**src/rtl/sevseg_scanner.sv**
```systemverilog
// Multiplexed seven-segment hex display scanner with a per-digit write buffer.
// Optional macro SEVSEG_BRIGHTNESS_EN adds a 4-bit PWM brightness input.
module sevseg_scanner #(
    parameter int DIGITS     = 4,
    parameter int CLK_DIV    = 50000,
    parameter int ACTIVE_LOW = 1
) (
    input  logic                      clk,
    input  logic                      rst_n,
`ifdef SEVSEG_BRIGHTNESS_EN
    input  logic [3:0]                brightness,
`endif
    input  logic                      wr_en,
    input  logic [$clog2(DIGITS)-1:0] wr_idx,
    input  logic [3:0]                wr_val,
    input  logic                      wr_blank,
    output logic [6:0]                seg,
    output logic [DIGITS-1:0]         sel,
    output logic                      frame_tick
);

    localparam int                IDX_W    = $clog2(DIGITS);
    localparam int                PRE_W    = (CLK_DIV > 1) ? $clog2(CLK_DIV) : 1;
    localparam logic [PRE_W-1:0]  PRE_LAST = PRE_W'(CLK_DIV - 1);
    localparam logic [IDX_W-1:0]  IDX_LAST = IDX_W'(DIGITS - 1);
    localparam logic              INV      = (ACTIVE_LOW != 0);
    localparam logic [6:0]        SEG_OFF  = {7{INV}};
    localparam logic [DIGITS-1:0] SEL_OFF  = {DIGITS{INV}};

    logic [PRE_W-1:0]  prescaler;
    logic [IDX_W-1:0]  idx;
    logic [4:0]        buffer [DIGITS];
    logic              slot_end;
    logic [4:0]        cur;
    logic [6:0]        seg_hi;
    logic              show;
    logic [6:0]        seg_next;
    logic [DIGITS-1:0] sel_next;

    assign slot_end = (prescaler == PRE_LAST);

    // frame_tick is raised on the same edge the index wraps, so it is high
    // for the single cycle that follows the wrap.
    always_ff @(posedge clk or negedge rst_n) begin
        if (!rst_n) begin
            prescaler  <= '0;
            idx        <= '0;
            frame_tick <= 1'b0;
        end else begin
            frame_tick <= 1'b0;
            if (slot_end) begin
                prescaler <= '0;
                if (idx == IDX_LAST) begin
                    idx        <= '0;
                    frame_tick <= 1'b1;
                end else begin
                    idx <= idx + 1'b1;
                end
            end else begin
                prescaler <= prescaler + 1'b1;
            end
        end
    end

    always_ff @(posedge clk or negedge rst_n) begin
        if (!rst_n) begin
            for (int i = 0; i < DIGITS; i++) begin
                buffer[i] <= 5'h10;
            end
        end else if (wr_en && (32'(wr_idx) < DIGITS)) begin
            buffer[wr_idx] <= {wr_blank, wr_val};
        end
    end

`ifdef SEVSEG_BRIGHTNESS_EN
    logic [3:0] pwm_cnt;

    always_ff @(posedge clk or negedge rst_n) begin
        if (!rst_n) begin
            pwm_cnt <= 4'd0;
        end else begin
            pwm_cnt <= pwm_cnt + 4'd1;
        end
    end
`endif

    // Decode in active-high form; polarity is applied when registering.
    always_comb begin
        cur    = buffer[idx];
        seg_hi = 7'h00;
        case (cur[3:0])
            4'h0: seg_hi = 7'h3F;
            4'h1: seg_hi = 7'h06;
            4'h2: seg_hi = 7'h5B;
            4'h3: seg_hi = 7'h4F;
            4'h4: seg_hi = 7'h66;
            4'h5: seg_hi = 7'h6D;
            4'h6: seg_hi = 7'h7D;
            4'h7: seg_hi = 7'h07;
            4'h8: seg_hi = 7'h7F;
            4'h9: seg_hi = 7'h6F;
            4'hA: seg_hi = 7'h77;
            4'hB: seg_hi = 7'h7C;
            4'hC: seg_hi = 7'h39;
            4'hD: seg_hi = 7'h5E;
            4'hE: seg_hi = 7'h79;
            4'hF: seg_hi = 7'h71;
            default: seg_hi = 7'h00;
        endcase
`ifdef SEVSEG_BRIGHTNESS_EN
        show = !cur[4] && (pwm_cnt <= brightness);
`else
        show = !cur[4];
`endif
        seg_next = show ? seg_hi : 7'h00;
        sel_next = show ? (DIGITS'(1) << idx) : '0;
    end

    always_ff @(posedge clk or negedge rst_n) begin
        if (!rst_n) begin
            seg <= SEG_OFF;
            sel <= SEL_OFF;
        end else begin
            seg <= seg_next ^ SEG_OFF;
            sel <= sel_next ^ SEL_OFF;
        end
    end

endmodule

```
**config.mk**
```make
export PLATFORM = ihp-sg13g2
export DESIGN_NAME = sevseg_scanner
export DESIGN_NICKNAME = d
export VERILOG_FILES = /design/src/rtl/sevseg_scanner.sv
export SDC_FILE = /design/constraint.sdc
export NUM_CORES = 1
export LEC_CHECK = 0
export BUFFER_PORTS_ARGS = -buffer_cell sg13g2_buf_1
export CORE_ASPECT_RATIO = 0.7
export CORE_MARGIN = 24
export CORE_UTILIZATION = 45
export DETAILED_ROUTE_END_ITERATION = 6
export PLACE_DENSITY = 0.68
export SLEW_MARGIN = 10
export SYNTH_ARGS = -nofsm -noshare
export SYNTH_HDL_FRONTEND = slang
export SYNTH_SLANG_ARGS = --single-unit
```
**constraint.sdc**
```tcl
create_clock -name clk -period 1.07 [get_ports clk]
set_input_delay 0.214 -clock clk [delete_from_list [all_inputs] [get_ports clk]]
set_output_delay 0.214 -clock clk [all_outputs]
set_load 0.005 [all_outputs]
```
==> out/results.tsv, run 1 <==
metric	value	unit
status	finished, final reports clean	
placed_area	4600	µm²
design_area	4880	µm²
final_max_slew_viol_count	0	
cts_buffer_depth	2	
routed_wl	6.38	mm
startpoint_type	flop	
drtIter0Drc	114	
synth.area.top_cells	dfrbpq_1, mux2_1, mux4_1	
yosysUniqueCellTypes	25	
io_buffers	21	
multi_input_area	1540	µm²
syn_area_per_cell	20.7	µm²
dr.pass1.iters	4	
cpMaxStageDelayCell	mux4_1	
finalSetupViolations	0	
ys_ff_latch	50	
antenna_left	0	
nWellTaps	0	
max_stage_delay	0.27	ns
fin_worst_skew	0.00689	ns
die_area	20900	µm²
n_antenna_cell	0	
cts_buffers	9	
final_util	56.2	%
root_buffer	buf_4	
synth_area	4150	µm²
final_layout_size_suffix_gt1_share	13.6	%
power_density	827	nW/µm²
die_x	163	µm
dpl.hpwl	4.85	mm
synth_fp_nets	210	
clkLatencyLatePin	0.24	ns
rows	20	
hold_violations	0	
fill_cells	458	
grt-ovfl-total	0	
core_area	8670	µm²
drt-vias-per-instance	5.72	
path_class	flop to flop	
wl_per_cell	22.8	µm
ys_warn_count	1	
cp.required	1.17	ns
final_common_cell	buf_1	
initial_core_util	47.8	%
max_slew_margin	92.5	%
endpoint_kind	flop	
yosys.area.top_type	dfrbpq_1	
drv_fanout	0	
globalplace.congestion	0.501	
fin_nets	286	
io_pins	22	
final_cell_mix	buf_1, dfrbpq_1, inv_1	
period_share	98.2	%
drv_cap	0	
clk_pin_slew_worst_paths	0.05	ns
period_minus_slack	1.05	ns
num_vias	1601	
cp_max_fo	5	
hold_buffers	0	
grt_pass1_vias	1689	
drcViolationCount	0	
synth_top_area_share	59.1	%
rsz0062_at_grt	true	
htreeDepth	3	
worstMarginPinSlew	0.189	ns
track_usage	4.49	%
synth_cells	200	
fmax	952	MHz
cts_tree	built	
p_leak	263	nW
grt_max_degree	9	
worst_ep_arrival_time	1.15	ns
peakVddDrop	13700	µV
die-height	128	µm
hold_class	input pin to flop	
synth_ff_type	dfrbpq_1	
grt_pass1_wl	10.3	mm
areaGrowthSynthToFinish	17.5	%
regArea	2460	µm²
antenna_found_initial	0	
cp_cell_sequence	mux4_1 -> buf_1 -> nand2_2 -> a21oi_1 -> nand2b_1 -> a221oi_1	
clock_sinks	50	
ys_seq_area_share	59.1	%
[cell usage after synthesis, drive strengths merged, types with 3 or more instances]
cell type,number
dfrbpq,50
inv,26
mux2,19
nand2,16
xnor2,13
nor3,11
nor2,10
o21ai,7
a221oi,6
buf,6
mux4,5
and3,4
nand2b,4
nand3,4
xor2,4
nand4,3
nor2b,3
[state kept, by name, indices dropped and copies added (netlist names)]
register and flops:
idx 2, seg 7, prescaler 16, frame_tick 1, buffer 20, sel 4
[layout make-up]
| class | instances | area share, % |
|---|---|---|
| sequential | 50 | 50.5 |
| inverter | 26 | 2.94 |
| clock buffer | 9 | 2.68 |
| clock inverter | 6 | 0.670 |
| timing repair buffer | 71 | 11.6 |
| multi-input combinational | 118 | 31.6 |
[where the power goes]
group / internal, mW / switching [mW]
clock network: 0.326 / 0.402
registers: 2.77 / 0.0647
logic: 0.244 / 0.225
[metrics by stage]
stage	cells	TNS (ns)	power, mW	worst slack (ns)	hold slack, ns
2_1_floorplan	200	-0.0125	3.12	-0.0125	0.263
5_1_grt	280	-0.396	4.20	-0.0542	0.159
3_5_place_dp	257	-0.0264	3.32	-0.0146	0.282
3_3_place_gp	257	0	3.30	0.0268	0.277
6_report	280	0	4.03	0.0195	0.167
4_1_cts	276	0	4.05	0.0169	0.153
[routing by layer]
| layer | vias to the layer above | wire, µm | GRT usage, % |
|---|---|---|---|
| Metal1 | 875 | - | - |
| Metal2 | 698 | 2970 | 10.0 |
| Metal3 | 26 | 3300 | 8.16 |
| Metal4 | 2 | 99 | 0 |
| Metal5 | - | 0 | 0 |
[timing repair]
item | 4_1_cts | 5_1_grt
setup buffers | 4 | 4
pin swaps | 0 | 9
resized for setup | 2 | 15
endpoints found under the setup margin | 7 | 13
[logic make-up (layout without fill, tap and decap cells)]
logic type                count (synthesis)  in the layout  synth area share, %
muxes                                    24             24                 12.9
buffers and inverters                    32            112                 4.64
xor gates and xnor gates                 17             17                 5.95
AOI/OAI and AO/OA                        14             14                 3.85
DFF                                      50             50                 59.1
and+or+nand+nor                          63             63                 13.6
[critical path, delay by kind of cell, from the launching register on]
kind	cells	cell delay, ns
AND/OR/NAND/NOR	2	0.15
buffers and inverters	1	0.09
flip-flops	1	0.22
AO/OA/AOI/OAI	2	0.19
multiplexers	1	0.27
[path summary, 6_finish.rpt]
check                             start            to  slack, ns  cells after the start
setup / recovery                 idx[0]        seg[0]       0.02                      6
max in group asynchronous         rst_n  prescaler[0]       0.51                      3
min in group asynchronous         rst_n        sel[0]       0.27                      1
setup reg to reg                 idx[0]        seg[0]       0.02                      6
hold / removal                 wr_blank     buffer[4]       0.17                      2
hold reg to reg            prescaler[7]  prescaler[7]       0.30                      1
Note: power is estimated with default switching activity, not from simulation.
==> inputs of run 2 (changes only) <==
--- a/config.mk
+++ b/config.mk
@@ -8,9 +8,8 @@
 export BUFFER_PORTS_ARGS = -buffer_cell sg13g2_buf_1
 export CORE_ASPECT_RATIO = 0.7
 export CORE_MARGIN = 24
-export CORE_UTILIZATION = 45
+export CORE_UTILIZATION = 25
 export DETAILED_ROUTE_END_ITERATION = 6
-export PLACE_DENSITY = 0.68
 export SLEW_MARGIN = 10
 export SYNTH_ARGS = -nofsm -noshare
 export SYNTH_HDL_FRONTEND = slang
==> out/results.tsv, run 2 (same netlist as run 1, synthesis figures left out) <==
metric	value	unit	change
globalplace.congestion	0.482		was 0.501
dr.pass1.iters	4		unchanged
startpoint_type	flop		unchanged
worst_ep_arrival_time	1.14	ns	was 1.15 ns
die_area	31500	µm²	was 20,900 µm²
cp.required	1.12	ns	was 1.17 ns
drv_fanout	0		unchanged
initial_core_util	26.5	%	was 47.8%
hold_class	input pin to flop		unchanged
period_minus_slack	1.09	ns	was 1.05 ns
grt_pass1_vias	1769		was 1,689
fin_nets	280		was 286
rsz0062_at_grt	true		unchanged
clkLatencyLatePin	0.18	ns	was 0.24 ns
hold_buffers	0		unchanged
power_density	894	nW/µm²	was 827 nW/µm²
placed_area	4580	µm²	was 4600 µm²
antenna_left	0		unchanged
root_buffer	buf_8		was buf_4
final_max_slew_viol_count	0		unchanged
routed_wl	6.70	mm	was 6.38 mm
final_layout_size_suffix_gt1_share	14.6	%	was 13.6%
endpoint_kind	flop		unchanged
drtIter0Drc	46		was 114
track_usage	2.99	%	was 4.49%
multi_input_area	1550	µm²	was 1540 µm²
largest_register_ffs	20		unchanged
largestRegisters	buffer: 20 flops, prescaler: 16 flops, seg: 7 flops		unchanged
die-height	156	µm	was 128 µm
period_share	102	%	was 98.2%
grt_max_degree	9		unchanged
design_area	4920	µm²	was 4880 µm²
drv_cap	0		unchanged
dpl.hpwl	5.08	mm	was 4.85 mm
instances_no_fill	274		was 280
num_vias	1580		was 1,601
final_common_cell	buf_1		unchanged
wl_per_cell	24.5	µm	was 22.8 µm
drcViolationCount	0		unchanged
wl_metal3	3.50	mm	was 3.30 mm
n_antenna_cell	0		unchanged
fin_worst_skew	0.00309	ns	was 0.00689 ns
metal4_length	5	µm	was 99 µm
clk_pin_slew_worst_paths	0.03	ns	was 0.05 ns
max_slew_margin	91.2	%	was 92.5%
timing.hold.ws	0.253	ns	was 0.167 ns
nWellTaps	0		unchanged
final_cell_mix	buf_1, dfrbpq_1, inv_1		unchanged
regMostFlops	buffer		unchanged
antenna_found_initial	0		unchanged
cts_buffer_depth	2		unchanged
final_util	31.4	%	was 56.2%
core_area	15700	µm²	was 8670 µm²
io_pins	22		unchanged
die_x	202	µm	was 163 µm
fill_cells	1018		was 458
worstMarginPinSlew	0.221	ns	was 0.189 ns
cp_max_fo	4		was 5
hold_violations	0		unchanged
regArea	2460	µm²	about the same
fmax	918	MHz	was 952 MHz
wl_metal2	3.19	mm	was 2.97 mm
finalSetupViolations	3		was 0
place_inst	254		was 257
grt-ovfl-total	0		unchanged
setup_slack	-0.0192	ns	was 0.0195 ns
io_buffers	21		unchanged
status	complete, but fails checks		was finished, final reports clean
drt-vias-per-instance	5.77		was 5.72
path_class	flop to flop		unchanged
cts_tree	built		unchanged
grt_pass1_wl	10.8	mm	was 10.3 mm
peakVddDrop	7030	µV	was 13,700 µV
htreeDepth	3		unchanged
violations	setup timing		
clock_sinks	50		unchanged
p_leak	697	nW	was 263 nW
rows	27		was 20
areaGrowthSynthToFinish	18.5	%	was 17.5%
cts_buffers	9		unchanged
-- run 2: cell types whose count changed in the layout (fill, tap and decap cells not counted), moves of 3 or more --
cell	change
buf_8	+9
dfrbpq_1	+3
buf_2	+5
dfrbpq_2	-3
buf_4	-10
buf_1	-10
-- run 2: power by group --
part	switching [mW]	total [mW]	internal [mW]
combinational	0.221	0.455	0.234
clock	0.462	1.10	0.635
sequential	0.0647	2.84	2.78
-- run 2: metrics by stage --
stage                     setup slack, ns  setup TNS, ns  total power [mW]
final                             -0.0192        -0.0387              4.40
after global routing              -0.0849         -0.526              4.58
after CTS                        0.000690              0              4.42
after detailed placement          -0.0270         -0.110              3.31
after global placement           -0.00106       -0.00106              3.30
after floorplan                   -0.0125        -0.0125              3.12
-- run 2: metal layers --
metal | part of all wire (%) | global-route usage, % | vias up
Metal1 | - | - | 864
Metal2 | 48 | 6.39 | 712
Metal3 | 52 | 5.63 | 4
Metal4 | 0.075 | 0 | 0
Metal5 | 0 | 0 | -
-- run 2: final cells by class --
cell class / count / share of cell area [%]
Timing Repair Buffer: 65 / 10.6
Inverter: 26 / 2.92
Clock buffer: 9 / 4.32
Multi-Input combinational cell: 118 / 31.5
Sequential cell: 50 / 50.0
Clock inverter: 6 / 0.664
-- run 2: timing repair --
item,CTS,global route
pin swaps,0,4
resized for setup,3,14
gates cloned,0,0
endpoints found under the setup margin,6,15
setup buffers,2,3
-- run 2: worst max-delay path, stage by stage (launching register included) --
cell and delay, ns:
dfrbpq_2 0.22, mux4_1 0.29, buf_1 0.10, nor2b_2 0.09, o21ai_1 0.10, nor2b_1 0.12
nor3_1 0.04
-- run 2: path summary, 6_finish.rpt --
path                           start       endpoint  slack [ns]  cells after the start
setup / recovery              idx[0]         seg[5]       -0.02                      6
max in group asynchronous      rst_n   prescaler[7]        0.42                      3
hold / removal              wr_blank      buffer[4]        0.25                      2
setup reg to reg              idx[0]         seg[5]       -0.02                      6
min in group asynchronous      rst_n  prescaler[15]        0.35                      1
hold reg to reg            buffer[9]      buffer[9]        0.29                      2
==> inputs of run 3 (changes only) <==
--- a/config.mk
+++ b/config.mk
@@ -5,6 +5,7 @@
 export SDC_FILE = /design/constraint.sdc
 export NUM_CORES = 1
 export LEC_CHECK = 0
+export ABC_AREA = 1
 export BUFFER_PORTS_ARGS = -buffer_cell sg13g2_buf_1
 export CORE_ASPECT_RATIO = 0.7
 export CORE_MARGIN = 24
==> out/results.tsv, run 3 <==
metric	value	unit	change
n_antenna_cell	0		unchanged
finalSetupViolations	12		was 3
violations	setup timing		unchanged
synth_ff_type	dfrbpq_1		unchanged
syn_area_per_cell	16.0	µm²	was 20.7 µm²
drv_cap	0		unchanged
final_layout_size_suffix_gt1_share	20.8	%	was 14.6%
dpl.hpwl	5.48	mm	was 5.08 mm
yosys.area.top_type	dfrbpq_1		unchanged
largestRegisters	buffer: 20 flops, prescaler: 16 flops, seg: 7 flops		unchanged
routed_wl	7.25	mm	was 6.70 mm
grt_pass1_vias	1990		was 1,769
num_vias	1885		was 1,580
period_share	113	%	was 102%
synth_comb_area_leader	simple AND/OR/NAND/NOR gates		unchanged
rsz0062_at_grt	true		unchanged
yosysUniqueCellTypes	20		was 25
timing.hold.ws	0.247	ns	was 0.253 ns
hold_class	input pin to flop		unchanged
worst_ep_arrival_time	1.27	ns	was 1.14 ns
ys_seq_area_share	59.7	%	was 59.1%
fmax	824	MHz	was 918 MHz
cp.required	1.12	ns	about the same
power_density	836	nW/µm²	was 894 nW/µm²
antenna_found_initial	0		unchanged
synth.area.top_cells	dfrbpq_1, nand2_1, o21ai_1		was dfrbpq_1, mux2_1, mux4_1
holdPathStages	2		unchanged
period_minus_slack	1.21	ns	was 1.09 ns
global_route.usage.metal2	6.84	%	was 6.39%
areaGrowthSynthToFinish	26.2	%	was 18.5%
dr.pass1.iters	4		unchanged
nWellTaps	0		unchanged
synth_cells	256		was 200
use_metal3	6.06	%	was 5.63%
drt-vias-per-instance	5.29		was 5.77
wl_per_cell	20.4	µm	was 24.5 µm
synth_compound_area_share	10.5	%	was 3.85%
final_common_cell	buf_1		unchanged
io_buffers	21		unchanged
synth_top_area_share	59.7	%	was 59.1%
fill_cells	1053		was 1,018
regMostFlops	buffer		unchanged
power	4.33	mW	was 4.40 mW
endpoint_kind	flop		unchanged
path_class	flop to flop		unchanged
hold_violations	0		unchanged
antenna_left	0		unchanged
ys_ff_latch	50		unchanged
regArea	2460	µm²	about the same
drtIter0Drc	96		was 46
pre_cts_slack	-0.152	ns	was -0.0270 ns
synthSimpleGateAreaFrac	19.9	%	was 13.6%
largest_register_ffs	20		unchanged
synth_area	4110	µm²	was 4150 µm²
cpMaxStageDelayCell	dfrbpq_2		was mux4_1
cp_cell_sequence	nand2_2 -> nor3_2 -> nand3_1 -> nor3_2 -> nand3_1 -> buf_1 -> buf_2 -> o21ai_1 -> nor2b_2		was mux4_1 -> buf_1 -> nor2b_2 -> o21ai_1 -> nor2b_1 -> nor3_1
cts_buffer_depth	2		unchanged
grt_pass1_wl	11.4	mm	was 10.8 mm
p_leak	671	nW	was 697 nW
max_slew_margin	91.4	%	was 91.2%
die_x	201	µm	was 202 µm
drcViolationCount	0		unchanged
clk_pin_slew_worst_paths	0.03	ns	about the same
synth_xor_area_share	2.47	%	was 5.95%
fin_nets	361		was 280
clock_sinks	50		unchanged
track_usage	3.21	%	was 2.99%
root_buffer	buf_8		unchanged
setup_slack	-0.143	ns	was -0.0192 ns
grt_max_degree	9		unchanged
core_area	15600	µm²	was 15,700 µm²
final_cell_mix	buf_1, inv_1, dfrbpq_1		was buf_1, dfrbpq_1, inv_1
metal4_usage	0	%	unchanged
design_area	5180	µm²	was 4920 µm²
peakVddDrop	11700	µV	was 7030 µV
worstMarginPinSlew	0.215	ns	was 0.221 ns
fin_worst_skew	0.00324	ns	was 0.00309 ns
top_usage_layer	Metal2		unchanged
drv_fanout	0		unchanged
rows	27		unchanged
synth_common_cells	dfrbpq_1, inv_1, nand2_1		was dfrbpq_1, inv_1, mux2_1
synth_fp_nets	266		was 210
cts_buffers	9		unchanged
io_pins	22		unchanged
hold_buffers	0		unchanged
globalplace.congestion	0.477		was 0.482
muxShareOfSynthArea	0	%	was 12.9%
htreeDepth	3		unchanged
final_max_slew_viol_count	0		unchanged
startpoint_type	flop		unchanged
placed_area	4660	µm²	was 4580 µm²
reg2reg_depth	9		was 6
die-height	155	µm	was 156 µm
cts_tree	built		unchanged
clkLatencyLatePin	0.17	ns	was 0.18 ns
max_stage_delay	0.19	ns	was 0.29 ns
status	complete, but fails checks		unchanged
ys_warn_count	1		unchanged
grt-ovfl-total	0		unchanged
multi_input_area	1470	µm²	was 1550 µm²
die_area	31200	µm²	was 31,500 µm²
cp_max_fo	2		was 4
initial_core_util	26.3	%	was 26.5%
==> run 3: cell count changes in the layout (fill, tap and decap cells not counted), sizes merged, moves of 7 or more <==
cell,before,now
o21ai,7,32
buf,74,99
nor2,10,23
nand2,16,42
mux2,19,0
a21oi,1,8
xnor2,13,3
inv,32,56
==> run 3: final cells by class <==
class | count | share of cell area, %
sequential | 50 | 47.5
multi-input combinational | 151 | 28.3
timing repair buffer | 89 | 13.6
inverter | 50 | 5.78
clock buffer | 10 | 4.24
clock inverter | 6 | 0.630
==> run 3: path summary, 6_finish.rpt <==
check | slack, ns | endpoint | startpoint
worst min register to register | 0.29 | buffer[16] | buffer[16]
worst min-delay path | 0.25 | buffer[4] | wr_blank
max in group asynchronous | 0.47 | buffer[7] | rst_n
min in group asynchronous | 0.32 | seg[1] | rst_n
worst max register to register | -0.14 | prescaler[12] | prescaler[0]
worst max-delay path | -0.14 | prescaler[12] | prescaler[0]
==> run 3: routing by layer <==
layer | up-vias | share of wire [%] | wire, µm
Metal2 | 825 | 48 | 3480
Metal5 | - | 0 | 0
Metal1 | 1045 | - | -
Metal3 | 15 | 51 | 3680
Metal4 | 0 | 1.1 | 82
==> run 3: timing repair <==
item / in CTS / in global routing
resized for setup: 18 / 25
hold endpoints to repair: 0 / 0
setup endpoints to repair: 13 / 18
pin swaps: 9 / 11
gates cloned: 0 / 0
setup buffers: 8 / 9
==> run 3: critical path, delay by kind of cell (launching register included) <==
family | cells | cell delay (ns)
AO/OA/AOI/OAI | 1 | 0.10
buffers and inverters | 2 | 0.18
flip-flops | 1 | 0.19
AND/OR/NAND/NOR | 6 | 0.63
==> run 3: metrics by stage <==
step                TNS (ns)  std cells  util, %
floorplan             -0.735        256        -
global placement      -0.551        323     29.8
detailed placement     -1.02        323     29.8
CTS                   -0.742        347     32.1
global route           -2.67        356     33.1
finish                -0.803        356     33.1
==> run 3: power breakdown <==
group          total, mW  switching [mW]  internal [mW]
Combinational      0.439           0.251          0.189
Clock               1.11           0.460          0.646
Sequential          2.79          0.0519           2.73
Total               4.33           0.763           3.57
==> run 3: cell families after synthesis <==
family                    Yosys count
and+or+nand+nor                    99
buffers and inverters              55
DFF                                50
AOI/OAI and AO/OA                  45
xor gates and xnor gates            7
